<file path="src/rtl/bdf_sched_loader_pkg.sv">
// Shared types and helpers for the bdf schedule loader.
package bdf_sched_loader_pkg;

  localparam int unsigned BYTE_W = 8;

  typedef enum logic [2:0] {
    StIdle,
    StLoad,
    StReady,
    StRun,
    StErr
  } loader_state_e;

  // Number of host bytes needed to carry one control word.
  function automatic int unsigned ctrl_bytes(input int unsigned width);
    return (width + BYTE_W - 1) / BYTE_W;
  endfunction

endpackage

</file>
<file path="src/rtl/bdf_sched_loader_packer.sv">
// Assembles LSB-first host bytes into one control word.
// word_done/word are combinational so the caller can register them
// in the same cycle as the final byte transfer.
module bdf_sched_loader_packer
  import bdf_sched_loader_pkg::*;
#(
  parameter int unsigned CTRL_WIDTH     = 24,
  parameter int unsigned BYTES_PER_WORD = ctrl_bytes(CTRL_WIDTH)
) (
  input  logic                  clk,
  input  logic                  rst,
  input  logic                  clear,
  input  logic                  byte_valid,
  input  logic [BYTE_W-1:0]     byte_data,
  output logic                  word_done,
  output logic [CTRL_WIDTH-1:0] word
);

  localparam int unsigned AsmW = BYTES_PER_WORD * BYTE_W;
  localparam int unsigned CntW = (BYTES_PER_WORD > 1) ? $clog2(BYTES_PER_WORD) : 1;
  localparam logic [CntW-1:0] LastIdx = CntW'(BYTES_PER_WORD - 1);

  logic [CntW-1:0] cnt_q;
  logic [AsmW-1:0] asm_q;
  logic [AsmW-1:0] asm_ins;

  // Insert the incoming byte at the lane selected by the byte counter.
  always_comb begin
    asm_ins = asm_q;
    for (int k = 0; k < BYTES_PER_WORD; k++) begin
      if (cnt_q == CntW'(k)) begin
        asm_ins[k*BYTE_W +: BYTE_W] = byte_data;
      end
    end
  end

  assign word_done = byte_valid && (cnt_q == LastIdx);
  assign word      = asm_ins[CTRL_WIDTH-1:0];

  // Byte counter and partial-word register; clear has priority over a byte.
  always_ff @(posedge clk or posedge rst) begin
    if (rst) begin
      cnt_q <= '0;
      asm_q <= '0;
    end else if (clear) begin
      cnt_q <= '0;
      asm_q <= '0;
    end else if (byte_valid) begin
      if (word_done) begin
        cnt_q <= '0;
        asm_q <= '0;
      end else begin
        cnt_q <= cnt_q + 1'b1;
        asm_q <= asm_ins;
      end
    end
  end

endmodule

</file>
<file path="src/rtl/bdf_sched_loader.sv">
// Host-facing schedule loader for the bdf controller: packs host bytes into
// control words, checks schedule framing, and turns start/stop commands
// into single-cycle controller pulses. All outputs are registered.
module bdf_sched_loader
  import bdf_sched_loader_pkg::*;
#(
  parameter int unsigned NUM_BUFFS      = 12,
  parameter int unsigned CTRL_WIDTH     = NUM_BUFFS * 2,
  parameter int unsigned ITER_PERIOD    = 48,
  parameter int unsigned BYTES_PER_WORD = ctrl_bytes(CTRL_WIDTH)
) (
  input  logic                             clk,
  input  logic                             rst,
  input  logic                             host_valid,
  output logic                             host_ready,
  input  logic [BYTE_W-1:0]                host_byte,
  input  logic                             host_last,
  input  logic                             cmd_start,
  input  logic                             cmd_stop,
  output logic                             load_ctrl,
  output logic [CTRL_WIDTH-1:0]            ctrl_in,
  output logic                             start_ctrl,
  output logic                             stop_ctrl,
  output logic                             running,
  output logic                             sched_err,
  output logic [$clog2(ITER_PERIOD+1)-1:0] words_loaded
);

  localparam int unsigned WcW = $clog2(ITER_PERIOD + 1);
  localparam logic [WcW-1:0] LastWord = WcW'(ITER_PERIOD - 1);

  loader_state_e state_q, state_d;
  logic [WcW-1:0]        words_q, words_d;
  logic [CTRL_WIDTH-1:0] ctrl_q, ctrl_d;
  logic                  load_q, load_d;
  logic                  start_q, start_d;
  logic                  stop_q, stop_d;
  logic                  run_q, run_d;
  logic                  err_q, err_d;
  logic                  ready_q, ready_d;

  logic                  xfer;
  logic                  pk_valid;
  logic                  pk_clear;
  logic                  pk_done;
  logic [CTRL_WIDTH-1:0] pk_word;

  // host_ready is only high in Idle/Load, so no extra state qualification.
  // A concurrent cmd_stop aborts and the byte is dropped.
  assign xfer     = host_valid && ready_q;
  assign pk_valid = xfer && !cmd_stop;

  bdf_sched_loader_packer #(
    .CTRL_WIDTH     (CTRL_WIDTH),
    .BYTES_PER_WORD (BYTES_PER_WORD)
  ) u_packer (
    .clk        (clk),
    .rst        (rst),
    .clear      (pk_clear),
    .byte_valid (pk_valid),
    .byte_data  (host_byte),
    .word_done  (pk_done),
    .word       (pk_word)
  );

  // Next-state, word counting, framing checks and pulse generation.
  always_comb begin
    state_d  = state_q;
    words_d  = words_q;
    ctrl_d   = ctrl_q;
    load_d   = 1'b0;
    start_d  = 1'b0;
    stop_d   = 1'b0;
    run_d    = run_q;
    err_d    = err_q;
    pk_clear = 1'b0;

    unique case (state_q)
      StIdle, StLoad: begin
        if (cmd_stop) begin
          state_d  = StIdle;
          words_d  = '0;
          pk_clear = 1'b1;
        end else if (xfer) begin
          state_d = StLoad;
          if (pk_done && (words_q == LastWord)) begin
            // Final word is always loaded; missing host_last is flagged after.
            load_d  = 1'b1;
            ctrl_d  = pk_word;
            words_d = words_q + 1'b1;
            if (host_last) begin
              state_d = StReady;
            end else begin
              state_d = StErr;
              err_d   = 1'b1;
            end
          end else if (host_last) begin
            // Early end of schedule: drop the partial word.
            state_d  = StErr;
            err_d    = 1'b1;
            pk_clear = 1'b1;
          end else if (pk_done) begin
            load_d  = 1'b1;
            ctrl_d  = pk_word;
            words_d = words_q + 1'b1;
          end
        end
      end
      StReady: begin
        if (cmd_stop) begin
          state_d  = StIdle;
          words_d  = '0;
          pk_clear = 1'b1;
        end else if (cmd_start) begin
          state_d = StRun;
          start_d = 1'b1;
          run_d   = 1'b1;
        end
      end
      StRun: begin
        if (cmd_stop) begin
          state_d  = StIdle;
          stop_d   = 1'b1;
          run_d    = 1'b0;
          words_d  = '0;
          pk_clear = 1'b1;
        end
      end
      StErr: begin
        if (cmd_stop) begin
          state_d  = StIdle;
          err_d    = 1'b0;
          words_d  = '0;
          pk_clear = 1'b1;
        end
      end
      default: begin
        state_d  = StIdle;
        words_d  = '0;
        run_d    = 1'b0;
        pk_clear = 1'b1;
      end
    endcase

    ready_d = (state_d == StIdle) || (state_d == StLoad);
  end

  // State and registered outputs.
  always_ff @(posedge clk or posedge rst) begin
    if (rst) begin
      state_q <= StIdle;
      words_q <= '0;
      ctrl_q  <= '0;
      load_q  <= 1'b0;
      start_q <= 1'b0;
      stop_q  <= 1'b0;
      run_q   <= 1'b0;
      err_q   <= 1'b0;
      ready_q <= 1'b0;
    end else begin
      state_q <= state_d;
      words_q <= words_d;
      ctrl_q  <= ctrl_d;
      load_q  <= load_d;
      start_q <= start_d;
      stop_q  <= stop_d;
      run_q   <= run_d;
      err_q   <= err_d;
      ready_q <= ready_d;
    end
  end

  assign host_ready   = ready_q;
  assign load_ctrl    = load_q;
  assign ctrl_in      = ctrl_q;
  assign start_ctrl   = start_q;
  assign stop_ctrl    = stop_q;
  assign running      = run_q;
  assign sched_err    = err_q;
  assign words_loaded = words_q;

endmodule
</file>
<file path="config.mk">
export PLATFORM = asap7
export DESIGN_NAME = bdf_sched_loader
export DESIGN_NICKNAME = d
export VERILOG_FILES = /design/src/rtl/bdf_sched_loader_pkg.sv /design/src/rtl/bdf_sched_loader_packer.sv /design/src/rtl/bdf_sched_loader.sv
export SDC_FILE = /design/constraint.sdc
export NUM_CORES = 1
export LEC_CHECK = 0
export BUFFER_PORTS_ARGS = -buffer_cell BUFx2_ASAP7_75t_R
export CAP_MARGIN = 25
export CELL_PAD_IN_SITES_DETAIL_PLACEMENT = 1
export CELL_PAD_IN_SITES_GLOBAL_PLACEMENT = 2
export CORE_UTILIZATION = 39
export CORNER = TC
export DETAILED_ROUTE_END_ITERATION = 12
export PLACE_DENSITY = 0.89
export SETUP_SLACK_MARGIN = 5.0
export SYNTH_ARGS = -nofsm -noshare
export SYNTH_HDL_FRONTEND = slang
export SYNTH_SLANG_ARGS = --single-unit
</file>
<file path="constraint.sdc">
# times in ps, capacitances in fF
create_clock -name clk -period 310 [get_ports clk]
set_input_delay 15.5 -clock clk [delete_from_list [all_inputs] [get_ports clk]]
set_output_delay 15.5 -clock clk [all_outputs]
set_load 1 [all_outputs]
</file>
<file path="asap7_excerpts/config.mk">
# Some lines of asap7/config.mk
# The design's config.mk overrides what is set with ?=.
export DONT_USE_CELLS          = *x1p*_ASAP7* *xp*_ASAP7*
export DONT_USE_CELLS          += SDF* ICG*
export MIN_ROUTING_LAYER       ?= M2
export MIN_CLK_ROUTING_LAYER   ?= M4
export MAX_ROUTING_LAYER       ?= M7
</file>
<file path="asap7_excerpts/tech.lef">
# Some lines of asap7/lef/asap7_tech_1x_201209.lef
LAYER M1
  TYPE ROUTING ;
  DIRECTION VERTICAL ;
  PITCH 0.036 ;
  WIDTH 0.018 ;
END M1
LAYER M2
  TYPE ROUTING ;
  DIRECTION HORIZONTAL ;
  WIDTH 0.018 ;
  PITCH 0.045 0.036 ;
END M2
LAYER M3
  TYPE ROUTING ;
  DIRECTION VERTICAL ;
  PITCH 0.036 ;
  WIDTH 0.018 ;
END M3
LAYER M4
  TYPE ROUTING ;
  DIRECTION HORIZONTAL ;
  PITCH 0.048 ;
  WIDTH 0.024 ;
END M4
LAYER M5
  TYPE ROUTING ;
  DIRECTION VERTICAL ;
  PITCH 0.048 ;
  WIDTH 0.024 ;
END M5
LAYER M6
  TYPE ROUTING ;
  DIRECTION HORIZONTAL ;
  PITCH 0.064 ;
  WIDTH 0.032 ;
END M6
LAYER M7
  TYPE ROUTING ;
  DIRECTION VERTICAL ;
  PITCH 0.064 ;
  WIDTH 0.032 ;
  TYPE ROUTING ;
  DIRECTION VERTICAL ;
END M7
# Some lines of asap7/lef/asap7sc7p5t_28_R_1x_220121a.lef
SITE asap7sc7p5t
  CLASS CORE ;
  SIZE 0.054 BY 0.270 ;
END asap7sc7p5t
</file>
<file path="asap7_excerpts/setRC.tcl">
# Some lines of asap7/setRC.tcl
# kohm/um and fF/um, for estimates until the routed wires are extracted.
set_layer_rc -layer M2 -resistance 4.62311E-02 -capacitance 1.84542E-01
set_layer_rc -layer M3 -resistance 3.63251E-02 -capacitance 1.53955E-01
set_layer_rc -layer M4 -resistance 2.03083E-02 -capacitance 1.89434E-01
set_layer_rc -layer M5 -resistance 1.93005E-02 -capacitance 1.71593E-01
set_layer_rc -layer M6 -resistance 1.18619E-02 -capacitance 1.76146E-01
set_layer_rc -layer M7 -resistance 1.25311E-02 -capacitance 1.47030E-01
set_wire_rc -signal -resistance 3.23151E-02 -capacitance 1.73323E-01
set_wire_rc -clock -resistance 5.13971E-02 -capacitance 1.44549E-01
</file>
<file path="asap7_excerpts/cells.lib">
/* Parts of the Liberty data used for synthesis and timing (excerpt, values as in the source).
   Cells: for some kinds of gate, the type with the most instances after synthesis of the first run.
   It also covers part of the worst setup path after layout of the first run. Delay tables are given
   for some arcs of that path, cut to the rows and columns near its slews and loads. Of an arc's
   conditions, only those that set its delay on the path are kept. All files have the units and
   conditions of the first. Everything else is left out. */
/* asap7/lib/NLDM/asap7sc7p5t_AO_RVT_TT_nldm_211120.lib.gz */
library (asap7sc7p5t_AO_RVT_TT_nldm_211120) {
  delay_model : table_lookup;
  capacitive_load_unit (1,ff);
  leakage_power_unit : "1pW";
  time_unit : "1ps";
  voltage_unit : "1V";
  nom_temperature : 25;
  nom_voltage : 0.7;
  operating_conditions (PVT_0P7V_25C) {
    process : 1;
    temperature : 25;
    voltage : 0.7;
  }
  lu_table_template (delay_template_7x7_x1) {
    variable_1 : input_net_transition;
    variable_2 : total_output_net_capacitance;
  }
  cell (AO211x2_ASAP7_75t_R) {
    area : 0.23328;
    pin (Y) {
      direction : output;
      function : "(A1 * A2) + (B) + (C)";
      timing () {
        related_pin : "A2";
        timing_sense : positive_unate;
        timing_type : combinational;
        cell_fall (delay_template_7x7_x1) {
          index_1 ("20, 40");
          index_2 ("2.88, 5.76, 11.52");
          values ( \
            "30.8908, 36.6227, 46.6959", \
            "34.5087, 40.2125, 50.357" \
          );
        }
      }
    }
    pin (A1) {
      direction : input;
      capacitance : 0.904652;
      rise_capacitance : 0.889725;
      fall_capacitance : 0.904652;
    }
    pin (A2) {
      direction : input;
      capacitance : 0.85239;
      rise_capacitance : 0.844793;
      fall_capacitance : 0.85239;
    }
    pin (B) {
      direction : input;
      capacitance : 0.820134;
      rise_capacitance : 0.806436;
      fall_capacitance : 0.820134;
    }
    pin (C) {
      direction : input;
      capacitance : 0.859869;
      rise_capacitance : 0.859869;
      fall_capacitance : 0.858046;
    }
  }
}
/* asap7/lib/NLDM/asap7sc7p5t_INVBUF_RVT_TT_nldm_220122.lib.gz */
library (asap7sc7p5t_INVBUF_RVT_TT_nldm_211120) {
  lu_table_template (delay_template_7x7_x1) {
    variable_1 : input_net_transition;
    variable_2 : total_output_net_capacitance;
  }
  cell (BUFx6f_ASAP7_75t_R) {
    area : 0.1458;
    pin (Y) {
      direction : output;
      function : "A";
      timing () {
        related_pin : "A";
        timing_sense : positive_unate;
        timing_type : combinational;
        cell_fall (delay_template_7x7_x1) {
          index_1 ("40, 80");
          index_2 ("5.76, 11.52, 23.04");
          values ( \
            "29.6023, 33.501, 40.2615", \
            "38.1133, 42.1747, 49.1103" \
          );
        }
      }
    }
    pin (A) {
      direction : input;
      capacitance : 1.20287;
      rise_capacitance : 1.20169;
      fall_capacitance : 1.20287;
    }
  }
  cell (INVx1_ASAP7_75t_R) {
    area : 0.04374;
    leakage_power () {
      value : 51.1588;
    }
    pin (Y) {
      direction : output;
      function : "!A";
    }
    pin (A) {
      direction : input;
      capacitance : 0.619928;
      rise_capacitance : 0.619928;
      fall_capacitance : 0.619647;
    }
  }
}
/* asap7/lib/NLDM/asap7sc7p5t_OA_RVT_TT_nldm_211120.lib.gz */
library (asap7sc7p5t_OA_RVT_TT_nldm_211120) {
  lu_table_template (delay_template_7x7_x1) {
    variable_1 : input_net_transition;
    variable_2 : total_output_net_capacitance;
  }
  cell (OA21x2_ASAP7_75t_R) {
    area : 0.10206;
    pin (Y) {
      direction : output;
      function : "(A1 * B) + (A2 * B)";
      timing () {
        related_pin : "B";
        timing_sense : positive_unate;
        timing_type : combinational;
        when : "(A1 * !A2)";
        cell_rise (delay_template_7x7_x1) {
          index_1 ("5, 10, 20, 40");
          index_2 ("1.44, 2.88");
          values ( \
            "21.7928, 25.4705", \
            "22.9436, 26.6196", \
            "25.2324, 28.9025", \
            "29.2952, 33.0099" \
          );
        }
      }
    }
    pin (A1) {
      direction : input;
      capacitance : 0.554684;
      rise_capacitance : 0.547145;
      fall_capacitance : 0.554684;
    }
    pin (A2) {
      direction : input;
      capacitance : 0.584891;
      rise_capacitance : 0.583924;
      fall_capacitance : 0.584891;
    }
    pin (B) {
      direction : input;
      capacitance : 0.572654;
      rise_capacitance : 0.572654;
      fall_capacitance : 0.565111;
    }
  }
}
/* asap7/lib/NLDM/asap7sc7p5t_SEQ_RVT_TT_nldm_220123.lib */
library (asap7sc7p5t_SEQ_RVT_TT_nldm_220123) {
  lu_table_template (delay_template_7x7) {
    variable_1 : input_net_transition;
    variable_2 : total_output_net_capacitance;
  }
  cell (DFFASRHQNx1_ASAP7_75t_R) {
    area : 0.37908;
    leakage_power () {
      value : 288.555;
    }
    pin (QN) {
      direction : output;
      function : "IQN";
      timing () {
        related_pin : "CLK";
        timing_sense : non_unate;
        timing_type : rising_edge;
        cell_fall (delay_template_7x7) {
          index_1 ("20, 40");
          index_2 ("1.44, 2.88, 5.76");
          values ( \
            "63.2169, 72.3062, 85.7377", \
            "68.8819, 77.9739, 91.4094" \
          );
        }
      }
    }
    pin (CLK) {
      direction : input;
      capacitance : 0.462899;
      rise_capacitance : 0.462899;
      fall_capacitance : 0.461096;
    }
    pin (D) {
      direction : input;
      capacitance : 0.561679;
      rise_capacitance : 0.561679;
      fall_capacitance : 0.558755;
    }
    pin (RESETN) {
      direction : input;
      capacitance : 0.73979;
      rise_capacitance : 0.73979;
      fall_capacitance : 0.737324;
    }
    pin (SETN) {
      direction : input;
      capacitance : 1.07945;
      rise_capacitance : 1.07724;
      fall_capacitance : 1.07945;
    }
    ff (IQN,IQNN) {
      clear : "!SETN";
      clocked_on : "CLK";
      next_state : "!D";
      preset : "!RESETN";
    }
  }
}
/* asap7/lib/NLDM/asap7sc7p5t_SIMPLE_RVT_TT_nldm_211120.lib.gz */
library (asap7sc7p5t_SIMPLE_RVT_TT_nldm_211120) {
  lu_table_template (delay_template_7x7_x1) {
    variable_1 : input_net_transition;
    variable_2 : total_output_net_capacitance;
  }
  cell (NAND2x1_ASAP7_75t_R) {
    area : 0.08748;
    pin (Y) {
      direction : output;
      function : "(!A) + (!B)";
      timing () {
        related_pin : "B";
        timing_sense : negative_unate;
        timing_type : combinational;
        cell_rise (delay_template_7x7_x1) {
          index_1 ("20, 40");
          index_2 ("0.72, 1.44");
          values ( \
            "13.3084, 16.7799", \
            "17.7759, 22.5123" \
          );
        }
      }
    }
    pin (A) {
      direction : input;
      capacitance : 0.990183;
      rise_capacitance : 0.990183;
      fall_capacitance : 0.953971;
    }
    pin (B) {
      direction : input;
      capacitance : 0.990331;
      rise_capacitance : 0.988843;
      fall_capacitance : 0.990331;
    }
  }
  cell (NOR2x1_ASAP7_75t_R) {
    area : 0.08748;
    leakage_power () {
      value : 82.0628;
    }
    pin (Y) {
      direction : output;
      function : "(!A * !B)";
    }
    pin (A) {
      direction : input;
      capacitance : 1.00136;
      rise_capacitance : 0.963743;
      fall_capacitance : 1.00136;
    }
    pin (B) {
      direction : input;
      capacitance : 1.01718;
      rise_capacitance : 1.01718;
      fall_capacitance : 1.01471;
    }
  }
  cell (OR3x1_ASAP7_75t_R) {
    area : 0.08748;
    pin (Y) {
      direction : output;
      function : "(A) + (B) + (C)";
      timing () {
        related_pin : "A";
        timing_sense : positive_unate;
        timing_type : combinational;
        cell_fall (delay_template_7x7_x1) {
          index_1 ("20, 40");
          index_2 ("1.44, 2.88, 5.76");
          values ( \
            "33.2429, 39.1567, 49.4658", \
            "38.7962, 44.7739, 55.0552" \
          );
        }
      }
    }
    pin (A) {
      direction : input;
      capacitance : 0.591509;
      rise_capacitance : 0.591509;
      fall_capacitance : 0.589412;
    }
    pin (B) {
      direction : input;
      capacitance : 0.553062;
      rise_capacitance : 0.541743;
      fall_capacitance : 0.553062;
    }
    pin (C) {
      direction : input;
      capacitance : 0.553348;
      rise_capacitance : 0.540973;
      fall_capacitance : 0.553348;
    }
  }
  cell (OR4x1_ASAP7_75t_R) {
    area : 0.10206;
    pin (Y) {
      direction : output;
      function : "(A) + (B) + (C) + (D)";
      timing () {
        related_pin : "D";
        timing_sense : positive_unate;
        timing_type : combinational;
        cell_fall (delay_template_7x7_x1) {
          index_1 ("20, 40, 80");
          index_2 ("1.44, 2.88");
          values ( \
            "43.6281, 50.2253", \
            "47.0284, 53.5922", \
            "52.0525, 58.8766" \
          );
        }
      }
    }
    pin (A) {
      direction : input;
      capacitance : 0.596175;
      rise_capacitance : 0.596175;
      fall_capacitance : 0.592498;
    }
    pin (B) {
      direction : input;
      capacitance : 0.551855;
      rise_capacitance : 0.541074;
      fall_capacitance : 0.551855;
    }
    pin (C) {
      direction : input;
      capacitance : 0.547777;
      rise_capacitance : 0.537029;
      fall_capacitance : 0.547777;
    }
    pin (D) {
      direction : input;
      capacitance : 0.567232;
      rise_capacitance : 0.554792;
      fall_capacitance : 0.567232;
    }
  }
}
</file>
==> The excerpt's cells in the synthesized netlist of the first run <==
{ "synth_cell_usage": {"columns": ["lib_cell", "count", "area_um2"], "rows": [
  ["DFFASRHQNx1", 65, 24.640],
  ["INVx1", 64, 2.799],
  ["NOR2x1", 35, 3.062],
  ["NAND2x1", 29, 2.537],
  ["OA21x2", 27, 2.756],
  ["OR3x1", 6, 0.525],
  ["OR4x1", 3, 0.306],
  ["AO211x2", 1, 0.233],
  ["BUFx6f", 1, 0.146],
  ["types not in the excerpt (14)", 100, 9.462],
  ["all cells", 331, 46.466]
]} }

==> Cell delays on the worst setup path of the routed design of the first run <==
With extracted wires. A load is pins plus wire; the timer also models wire resistance, so a delay can differ from the table's value at that load.
{ "layout_path_start": {"path_type": "register -> register", "launch_clock_arrival_ps": 60.5} }
{ "layout_path_arcs": {"columns": ["lib_cell", "arc", "edge_in_out", "input_wire_delay_ps", "in_slew_ps", "fanout", "load_fF", "cell_delay_ps"], "rows": [
  ["DFFASRHQNx1", "CLK->QN", "rise->fall", 0.0, 20.7, 2, 1.49, 63.7],
  ["OR3x1", "A->Y", "fall->fall", 0.1, 28.0, 4, 3.21, 42.4],
  ["OR4x1", "D->Y", "fall->fall", 0.3, 29.5, 2, 1.63, 46.0],
  ["AO211x2", "A2->Y", "fall->fall", 0.1, 21.1, 9, 10.42, 44.3],
  ["BUFx6f", "A->Y", "fall->fall", 1.0, 43.6, 16, 14.98, 34.7],
  ["NAND2x1", "B->Y", "fall->rise", 4.4, 27.8, 1, 0.67, 14.7],
  ["OA21x2", "B->Y", "rise->rise", 0.1, 17.6, 1, 0.96, 23.4]
]} }
{ "layout_capture": {"arrival_ps": 336.1, "t_required_ps": 352.7, "path_slack_ps": 16.6} }

==> results of run 1 <==
## final timing paths
| kind | startpoint | endpoint | slack (ps) | cells past startpoint |
|---|---|---|---|---|
| min in group clk | host_byte[7] | u_packer.asm_q[7]$_DFFE_PP0P_ | 2 | 3 |
| worst min register to register | sched_err$_DFFE_PP0P_ | sched_err$_DFFE_PP0P_ | 59 | 1 |
| worst max register to register | words_loaded[0]$_DFFE_PP0P_ | ctrl_in[14]$_DFFE_PP0P_ | 17 | 6 |
| worst max-delay path | words_loaded[0]$_DFFE_PP0P_ | ctrl_in[14]$_DFFE_PP0P_ | 17 | 6 |
| worst min-delay path | rst | sched_err$_DFFE_PP0P_ | 0.5 | 3 |
| max in group asynchronous | rst | ctrl_in[20]$_DFFE_PP0P_ | 251 | 3 |
## cells by family after synthesis
family	count (synthesis)	synth area share (%)
buf+inv	78	8.47
simple gates	98	18.7
other cells	1	0.0941
compound gates	88	19.4
flops	65	53.0
xor+xnor	1	0.345
## per-layer routing
metal,vias up,global-route usage (%)
M4,28,1.90
M3,124,14.1
M2,1846,15.0
M6,0,0
M7,-,0
M5,0,2.46
M1,1292,-
## cells in the mapped netlist
| cell | instances |
|---|---|
| OA211x2 | 1 |
| BUFx3 | 3 |
| DFFASRHQNx1 | 65 |
| AOI21x1 | 3 |
| AO21x1 | 34 |
| AO211x2 | 1 |
| OR2x2 | 5 |
| BUFx6f | 1 |
| OR4x1 | 3 |
| NOR2x1 | 35 |
| AND2x2 | 8 |
| AND4x1 | 3 |
| TIEHIx1 | 1 |
| BUFx2 | 10 |
| OAI21x1 | 5 |
| NAND2x1 | 29 |
| INVx1 | 64 |
| OR3x1 | 6 |
| AO32x1 | 17 |
| OA21x2 | 27 |
| XNOR2x2 | 1 |
| OR5x1 | 1 |
| AND3x1 | 8 |
## registers in the layout (all words and copies together) (netlist names), 2 cells and up
signal / count
ctrl_in: 24
words_loaded: 6
state_q: 3
u_packer.asm_q: 24
u_packer.cnt_q: 2
## metrics by stage
stage                     cells  total power (W)  util (%)  setup WS [ps]  instance area [µm²]
after floorplan             395         0.000508         -           13.8                 49.3
after global placement      526         0.000583      47.5           28.4                 55.7
after detailed placement    526         0.000588      47.5           22.8                 55.7
after CTS                   557         0.000783      50.1           16.9                 58.7
after global routing        559         0.000808      50.2           6.26                 58.9
final                       559         0.000775      50.2           16.6                 58.9
## repair_timing
item	CTS	global route
hold buffers	16	2
hold endpoints to repair	22	2
gates resized for setup	0	0
## worst max-delay path, cell delays in order, from the launching register on
cell and delay [ps]:
DFFASRHQNx1 64, OR3x1 42, OR4x1 46, AO211x2 44, BUFx6f 35, NAND2x1 15
OA21x2 23
## report_power, final
part	total, W	leakage, nW	switching [W]	internal (W)
registers	0.000308	10.5	0.0000412	0.000267
clock network	0.000193	2.41	0.0000838	0.000110
logic	0.000274	28.1	0.000127	0.000147
## cell type report
cell class / count / area [µm²] / share of cell area [%]
tap: 80 / 2.33 / 3.96
clock buffer: 14 / 1.82 / 3.09
multi-input combinational: 187 / 17.8 / 30.3
clock inverter: 1 / 0.0729 / 0.124
timing repair buffer: 83 / 6.52 / 11.1
tie: 65 / 2.84 / 4.83
inverter: 64 / 2.81 / 4.78
sequential: 65 / 24.6 / 41.8
==> impl_metrics.json, run 1 <==
{
  "pwr_density_mw_per_mm2": 13200,
  "numClockSinks": 65,
  "area_of_the_mapped_netlist_um2": 46.5,
  "synth.area.top_cells": "DFFASRHQNx1 (53%), NOR2x1 (6.6%), AO21x1 (6.4%)",
  "leakage_nw": 41.0,
  "n_diodes": 0,
  "crit_type": "flip-flop to flip-flop",
  "cp.required_ps": 353,
  "synth_warnings": 1,
  "postSynthCellCount": 331,
  "final_min_period_over_clock_period_pct": 94.6,
  "totalWireLength_um": 890,
  "synth_top_cell_by_area": "DFFASRHQNx1",
  "ys_ff_latch": 65,
  "finalSetupTns_ps": 0,
  "total_global_route_track_usage_pct": 6.83,
  "routed-wl-m4_um": 59,
  "cts_tree": "done",
  "die_width_um": 12.9,
  "dp.final_hpwl_um": 642,
  "grt_max_degree": 66,
  "first_iter_violations": 89,
  "data_arrival_time_of_the_critical_path_ps": 336,
  "worstPathMaxFanout": 16,
  "n_fill_cell": 825,
  "die_h_um": 12.9,
  "layout.cells.most_common": "BUFx2",
  "grt_pass1_wl_mm": 1.47,
  "cts-htree-levels": 3,
  "slew_at_the_pin_with_the_worst_max_slew_slack_ps": 215,
  "cts.reportedPaths.clkPinSlew_ps": 21,
  "synth_top_area_share_pct": 53.0,
  "wl_m2_um": 352,
  "post_drt_via_cell_ratio": 5.89,
  "min_period_ps": 293,
  "design.portCount": 50,
  "drv_cap": 0,
  "drive_above_1_share_pct": 29.6,
  "top_layer": "M5",
  "routedWlPerCell_um": 1.59,
  "cp_launch_type": "flip-flop",
  "port-buffer-count": 49,
  "most_frequent_cells_in_the_layout": "BUFx2 (67), DFFASRHQNx1 (65), TIEHIx1 (65)",
  "rsz0062_at_grt": "no",
  "hold_slack_ps": 0.465,
  "post_cts_setup_driven_buffer_insertion_count": 0,
  "run_status": "finished clean",
  "die_area_um2": 167,
  "cts_made_buffers": 9,
  "detail-route-antenna-nets": 0,
  "areaGrowthSynthToFinish_pct": 26.7,
  "slew_viol_final": 0,
  "avgSynthCellArea_um2": 0.140,
  "fmax_mhz": 3410,
  "floorplan.rows": 40,
  "vdd.ir_drop.worst_uv": 5470,
  "worst_hold_path_type": "primary input to asynchronous set/reset pin",
  "grt-ovfl-total": 0,
  "routabilityCongestion": 0.534,
  "clock-root-buffer": "BUFx4",
  "drc": 0,
  "synth_sequential_area_ratio_pct": 53.0,
  "finClkSkew_ps": 3.53,
  "netlist-cell-type-count": 23,
  "final_hold_viol_count": 0,
  "grt_pass1_vias": 3225,
  "detail_route_m3_wl_um": 453,
  "route.vias.total": 3290,
  "slew-limit-headroom_pct": 32.9,
  "fin_nets": 489,
  "first_pass_iters": 3,
  "category_of_the_worst_setup_path_capture_point": "flip-flop",
  "worstSkewPairLatency_ps": 61,
  "cts.path.max_buffers": 2,
  "start_util_pct": 39.6,
  "design.core.area_um2": 117,
  "number_of_failing_setup_endpoints_in_the_final_timing_report": 0
}
Power figures use the tool's default switching activity.
==> run 2, diff against run 1 <==
--- a/config.mk
+++ b/config.mk
@@ -12,8 +12,10 @@
 export CORE_UTILIZATION = 39
 export CORNER = TC
 export DETAILED_ROUTE_END_ITERATION = 12
-export PLACE_DENSITY = 0.89
+export PLACE_DENSITY = 0.88
 export SETUP_SLACK_MARGIN = 5.0
 export SYNTH_ARGS = -nofsm -noshare
 export SYNTH_HDL_FRONTEND = slang
+export SYNTH_HIERARCHICAL = 1
+export SYNTH_MINIMUM_KEEP_SIZE = 0
 export SYNTH_SLANG_ARGS = --single-unit
==> run 2 against run 1 <==
Against the previous run:
- clock skew rose by 1.1 ps
- global-route usage rose by 0.47 points
- sequential cell count did not move
- critical path type unchanged
- largest power group is now the clock network
==> impl_metrics.json, run 2 <==
{
  "run_status": "finished clean",
  "rsz0062_at_grt": "no",
  "internal-power_w": 0.000314,
  "place.detailed.instances": 576,
  "routedWlPerCell_um": 1.77,
  "floorplan.rows": 43,
  "route.vias.total": 3635,
  "cts.reportedPaths.clkPinSlew_ps": 20,
  "most_frequent_cells_in_the_layout": "BUFx2 (65), DFFASRHQNx1 (65), TIEHIx1 (65)",
  "synth_top_area_share_pct": 46.1,
  "worstRegToRegCells": 8,
  "cts.path.max_buffers": 2,
  "share_clk_of_total_power_pct": 42.3,
  "worstSkewPairLatency_ps": 63,
  "grt-ovfl-total": 0,
  "die_width_um": 13.7,
  "sequentialPowerShare_pct": 40.7,
  "net-switching-power_w": 0.000139,
  "cp.required_ps": 356,
  "design.portCount": 50,
  "grt_pass1_wl_mm": 1.76,
  "final_hold_viol_count": 0,
  "start_util_pct": 39.4,
  "worst_hold_path_type": "primary input to flip-flop",
  "min_period_ps": 296,
  "worst_r2r_startpoint": "host_ready$_DFF_PP0_",
  "post_drt_via_cell_ratio": 5.97,
  "pwr_density_mw_per_mm2": 7020,
  "vdd.ir_drop.worst_uv": 2150,
  "synth.top_cells.by_count": "INVx1 (66), DFFASRHQNx1 (65), NOR2x1 (39)",
  "finClkSkew_ps": 4.66,
  "layout.cell_area.non_filler_um2": 64.6,
  "crit_type": "flip-flop to flip-flop",
  "avgSynthCellArea_um2": 0.140,
  "detail-route-antenna-nets": 0,
  "netlist-cell-type-count": 30,
  "fin_nets": 532,
  "cp_launch_type": "flip-flop",
  "drive_above_1_share_pct": 33.1,
  "total_global_route_track_usage_pct": 7.31,
  "data_arrival_time_of_the_critical_path_ps": 342,
  "ys_ff_latch": 65,
  "r2r_end": "u_packer/asm_q[12]$_DFFE_PP0P_",
  "cts_tree": "done",
  "worst_setup_path_endpoint": "u_packer/asm_q[12]$_DFFE_PP0P_",
  "synth_async_reset_ratio_pct": 100,
  "cts-htree-levels": 3,
  "design.core.area_um2": 135,
  "die_h_um": 13.7,
  "placement.cell_area_um2": 61.4,
  "grt_pass1_vias": 3525,
  "postSynth.topFlopCell": "DFFASRHQNx1",
  "clock-root-buffer": "BUFx4",
  "fmax_mhz": 3380,
  "die_area_um2": 188,
  "totalWireLength_mm": 1.08,
  "slew_at_the_pin_with_the_worst_max_slew_slack_ps": 219,
  "port-buffer-count": 49,
  "worstSetupStartpoint": "host_ready$_DFF_PP0_",
  "power_frac_comb_pct": 17.0,
  "areaGrowthSynthToFinish_pct": 20.9,
  "layout.cells.non_filler": 609,
  "dp.final_hpwl_um": 784,
  "slew-limit-headroom_pct": 31.4,
  "category_of_the_worst_setup_path_capture_point": "flip-flop",
  "finalSetupTns_ps": 0,
  "n_diodes": 0,
  "synth_warnings": 33,
  "synth_top_cell_by_area": "DFFASRHQNx1",
  "drc": 0,
  "cts_made_buffers": 9,
  "area_of_the_mapped_netlist_um2": 53.4,
  "number_of_failing_setup_endpoints_in_the_final_timing_report": 0,
  "post-synth-top-count-cell": "INVx1",
  "postSynthCellCount": 382,
  "first_pass_iters": 2,
  "final_min_period_over_clock_period_pct": 95.5,
  "synth.area.top_cells": "DFFASRHQNx1 (46%), OA21x2 (6.9%), NOR2x1 (6.4%)",
  "worstPathMaxFanout": 18,
  "slew_viol_final": 0,
  "routabilityCongestion": 0.535,
  "sw_frac_of_total_pct": 30.6,
  "numClockSinks": 65,
  "leakage_nw": 52.9,
  "first_iter_violations": 67,
  "r2r_setup_slack_ps": 14,
  "grt_max_degree": 40,
  "drv_cap": 0,
  "synth_sequential_area_ratio_pct": 46.1
}
## run 2: per-stage QoR
step / power, W / worst slack (ps) / hold slack [ps] / utilization [%]
after floorplan: 0.000251 / -20.9 / 19.3 / -
after global placement: 0.000263 / 13.3 / 39.6 / 45.3
after detailed placement: 0.000264 / 8.95 / 40.7 / 45.3
after CTS: 0.000456 / 5.66 / 2.27 / 47.5
after global routing: 0.000469 / 5.52 / 3.68 / 47.7
final: 0.000453 / 13.9 / 6.54 / 47.7
## run 2: layout make-up
class                           instances  area [µm²]
Clock buffer                           15        1.79
Clock inverter                          1      0.0729
Inverter                               67        3.03
Fill cell                             931        70.8
Tie cell                               65        2.84
Multi-Input combinational cell        228        23.3
Timing Repair Buffer                   82        6.37
Tap cell                               86        2.51
Sequential cell                        65        24.6
## run 2: timing repair
| action | 4_1_cts | 5_1_grt |
|---|---|---|
| endpoints found under the setup margin | 0 | 28 |
| setup buffers | 0 | 3 |
| endpoints found under the hold margin | 49 | 0 |
| gates resized for setup | 0 | 1 |
| hold buffers | 14 | 0 |
## run 2: per-layer routing
metal	part of all wire, %	GRT usage (%)	up-vias	routed length [µm]
M3	49	14.2	159	527
M7	0	0	-	0
M1	-	-	1434	-
M5	3.5	3.22	0	38
M6	0	0	0	0
M4	6.3	1.75	38	68
M2	41	16.7	2004	441
## run 2: worst min path at each step
| stage | startpoint | endpoint | slack (ps) | cells past startpoint |
|---|---|---|---|---|
| floorplan | cmd_stop | stop_ctrl$_DFF_PP0_ | 19 | 1 |
| global placement | cmd_start | start_ctrl$_DFF_PP0_ | 40 | 2 |
| detailed placement | cmd_start | start_ctrl$_DFF_PP0_ | 41 | 2 |
| CTS | host_last | state_q[0]$_DFF_PP0_ | 2 | 5 |
| global route | cmd_start | start_ctrl$_DFF_PP0_ | 4 | 4 |
| finish | host_last | state_q[0]$_DFF_PP0_ | 7 | 5 |
## run 2: cells by family after synthesis
family                 share of synthesized area [%]
AO/OA/AOI/OAI                                   17.3
XOR/XNOR                                        1.80
buffers and inverters                           10.6
flip-flops                                      46.1
other                                          0.164
AND/OR/NAND/NOR                                 24.0
## run 2: power groups by stage
stage	registers, W	logic, W	clock network [W]
6_report	0.000184	0.0000772	0.000191
5_1_grt	0.000185	0.0000817	0.000203
4_1_cts	0.000184	0.0000773	0.000194
3_5_place_dp	0.000190	0.0000742	0
3_3_place_gp	0.000189	0.0000734	0
2_1_floorplan	0.000189	0.0000621	0
## run 2: critical path: stages, from the launching register on
cell         delay (ps)
DFFASRHQNx1          66
INVx2                14
AND3x4               28
AND3x4               29
INVx3                 9
OR4x1                36
AO21x1               31
INVx3                27
OA31x2               35
==> run 3, diff against run 2 <==
--- a/config.mk
+++ b/config.mk
@@ -5,14 +5,16 @@
 export SDC_FILE = /design/constraint.sdc
 export NUM_CORES = 1
 export LEC_CHECK = 0
+export ABC_AREA = 1
+export ABC_CLOCK_PERIOD_IN_PS = 310
 export BUFFER_PORTS_ARGS = -buffer_cell BUFx2_ASAP7_75t_R
 export CAP_MARGIN = 25
 export CELL_PAD_IN_SITES_DETAIL_PLACEMENT = 1
 export CELL_PAD_IN_SITES_GLOBAL_PLACEMENT = 2
-export CORE_UTILIZATION = 39
+export CORE_UTILIZATION = 40
 export CORNER = TC
 export DETAILED_ROUTE_END_ITERATION = 12
-export PLACE_DENSITY = 0.88
+export PLACE_DENSITY = 0.89
 export SETUP_SLACK_MARGIN = 5.0
 export SYNTH_ARGS = -nofsm -noshare
 export SYNTH_HDL_FRONTEND = slang
==> run 3 against run 2 <==
Against the previous run:
- the flow now finishes with violations (negative setup slack)
- critical path type unchanged
- critical endpoint is now u_packer/asm_q[15]$_DFFE_PP0P_
- synthesized area increased by 7.4%
- largest cell class is now multi-input gates
- register-to-register slack got worse by 25 ps
- sequential cell count unchanged
- via count increased by 13%
- global-route usage increased by 0.76 points
- combinational power increased by 110%
- sequential share of layout area decreased by 3.5 points
- clock skew about the same
- final area increased by 10%
- worst hold slack got worse by 5.6 ps
- core utilization increased by 2.4 points
==> impl_metrics.json, run 3 <==
{
  "routabilityCongestion": 0.546,
  "design.portCount": 50,
  "start_util_pct": 40.5,
  "design.core.area_um2": 142,
  "slew_at_the_pin_with_the_worst_max_slew_slack_ps": 226,
  "first_iter_violations": 78,
  "synth.area.top_cells": "DFFASRHQNx1 (43%), OAI21x1 (15%), NAND2x1 (6.4%)",
  "synth_comb_area_leader": "compound AO/OA/AOI/OAI gates",
  "crit_type": "flip-flop to flip-flop",
  "area_of_the_mapped_netlist_um2": 57.4,
  "post-route-util_pct": 50.1,
  "detail-route-antenna-nets": 0,
  "die_width_um": 14.0,
  "synth_top_cell_by_area": "DFFASRHQNx1",
  "yosys.area_share.adder_pct": 0,
  "synth_top_area_share_pct": 43.0,
  "fmax_mhz": 3110,
  "data_arrival_time_of_the_critical_path_ps": 364,
  "dp.final_hpwl_um": 863,
  "run_status": "finished, violations left",
  "vdd.ir_drop.worst_uv": 2620,
  "yosys.area_share.simple_pct": 20.2,
  "grt_max_degree": 53,
  "n_diodes": 0,
  "clock-root-buffer": "BUFx4",
  "synth_async_reset_ratio_pct": 100,
  "synth-xor-area-share_pct": 0.559,
  "grt_pass1_wl_mm": 2.00,
  "leakage_nw": 57.6,
  "finClkSkew_ps": 4.64,
  "areaGrowthSynthToFinish_pct": 23.9,
  "slew-limit-headroom_pct": 29.4,
  "totalWireLength_mm": 1.22,
  "ys_ff_latch": 65,
  "drive_above_1_share_pct": 28.4,
  "numClockSinks": 65,
  "cts_tree": "done",
  "post-synth-top-count-cell": "OAI21x1",
  "min_period_ps": 321,
  "cts.path.max_buffers": 2,
  "cts_made_buffers": 9,
  "final_hold_viol_count": 0,
  "routedWlPerCell_um": 1.85,
  "synth-compound-area-share_pct": 25.3,
  "postSynth.topFlopCell": "DFFASRHQNx1",
  "final.setup.worst_slack_ps": -11.4,
  "post_drt_via_cell_ratio": 6.21,
  "netlist-cell-type-count": 28,
  "pwr_density_mw_per_mm2": 8060,
  "rsz0062_at_grt": "yes",
  "worst_hold_path_type": "primary input to asynchronous set/reset pin",
  "synth_warnings": 33,
  "avgSynthCellArea_um2": 0.139,
  "floorplan.rows": 44,
  "fin_nets": 584,
  "drv_cap": 0,
  "cp.required_ps": 353,
  "die_area_um2": 195,
  "most_frequent_cells_in_the_layout": "OAI21x1 (73), BUFx2 (70), INVx1 (69)",
  "worstPathMaxFanout": 8,
  "grt_pass1_vias": 4013,
  "die_h_um": 14.0,
  "final_min_period_over_clock_period_pct": 104,
  "drc": 0,
  "cp_launch_type": "flip-flop",
  "slew_viol_final": 0,
  "cts-htree-levels": 3,
  "grt-ovfl-total": 0,
  "failed_checks": "negative setup slack",
  "finalSetupTns_ps": -329,
  "total_global_route_track_usage_pct": 8.06,
  "layout.cells.most_common": "OAI21x1",
  "first_pass_iters": 3,
  "category_of_the_worst_setup_path_capture_point": "flip-flop",
  "postSynthCellCount": 414,
  "synth_sequential_area_ratio_pct": 43.0,
  "route.vias.total": 4108,
  "cts.reportedPaths.clkPinSlew_ps": 22,
  "synth.top_cells.by_count": "OAI21x1 (73), INVx1 (71), DFFASRHQNx1 (65)",
  "number_of_failing_setup_endpoints_in_the_final_timing_report": 53,
  "port-buffer-count": 49,
  "worstSkewPairLatency_ps": 62
}
## run 3: changes by cell type in the layout (fill, tap and decap cells not counted), sizes merged, moves of 9 or more
cell   before  now
AND3       31    7
AND4       10    1
AOI21       3   22
BUF        97  117
INV        68   77
NAND2      33   63
NOR2       39   11
OA21       36    1
OA31        9    0
OAI21       2   73
OR3         3   25
## run 3: path summary, 6_finish.rpt
check	start	to	slack (ps)	cells after the start
setup / recovery	host_ready$_DFF_PP0_	u_packer/asm_q[15]$_DFFE_PP0P_	-11	13
hold / removal	rst	words_loaded[0]$_DFFE_PP0P_	0.9	4
setup reg to reg	host_ready$_DFF_PP0_	u_packer/asm_q[15]$_DFFE_PP0P_	-11	13
hold reg to reg	sched_err$_DFFE_PP0P_	sched_err$_DFFE_PP0P_	58	1
max in group asynchronous	rst	u_packer/asm_q[16]$_DFFE_PP0P_	244	3
min in group clk	host_byte[6]	u_packer/asm_q[22]$_DFFE_PP0P_	0.9	4
## run 3: layout make-up
type,count,area (µm²)
Inverter,76,3.59
Clock buffer,14,1.68
Fill cell,964,70.7
Multi-Input combinational cell,250,26.9
Timing Repair Buffer,103,8.81
Sequential cell,65,24.6
Tap cell,88,2.57
Clock inverter,1,0.0729
Tie cell,65,2.84
## run 3: routing by layer
| metal | routed length [µm] | up-vias | part of all wire (%) | GRT usage, % |
|---|---|---|---|---|
| M1 | - | 1569 | - | - |
| M2 | 484 | 2294 | 40 | 18.7 |
| M3 | 608 | 199 | 50 | 16.2 |
| M7 | 0 | - | 0 | 0 |
| M5 | 41 | 0 | 3.4 | 2.82 |
| M4 | 89 | 46 | 7.3 | 1.47 |
| M6 | 0 | 0 | 0 | 0 |
## run 3: logic make-up after synthesis
family | Yosys count
AO/OA/AOI/OAI | 133
XOR/XNOR | 2
buffers and inverters | 97
flip-flops | 65
other | 2
AND/OR/NAND/NOR | 115
## run 3: metrics by stage
stage / cell area, µm² / total power [W] / setup WS (ps) / cells / hold slack (ps)
after detailed placement: 66.4 / 0.000382 / -19.4 / 619 / 50.8
after CTS: 70.8 / 0.000575 / -9.63 / 659 / 0.160
after global routing: 71.1 / 0.000594 / -22.6 / 662 / 0.130
final: 71.1 / 0.000573 / -11.4 / 662 / 0.916
after floorplan: 60.8 / 0.000341 / -58.4 / 477 / 18.5
after global placement: 66.4 / 0.000380 / -13.7 / 619 / 51.0
## run 3: critical path, stage by stage, from the launching register on
cell	delay [ps]
DFFASRHQNx1	67
INVx3	15
NAND2x2	12
NOR2x2	20
INVx8	10
NOR2x2	13
NAND3x1	14
OAI21x1	18
INVx1	10
AO21x2	38
NOR2x2	18
NAND2x2	18
BUFx6f	28
OAI21x1	15
## run 3: power breakdown
| part | switching (W) | leakage [nW] | internal (W) |
|---|---|---|---|
| clock | 0.0000879 | 2.21 | 0.0000999 |
| sequential | 0.0000153 | 10.9 | 0.000205 |
| combinational | 0.0000988 | 44.5 | 0.0000658 |
| total | 0.000202 | 57.6 | 0.000371 |
## run 3: what timing repair did
item	in CTS	in global routing
endpoints found under the hold margin	49	1
pin swaps	26	7
setup buffers	2	2
hold buffers	18	1
gates cloned	5	0
endpoints found under the setup margin	55	56
resized for setup	24	1
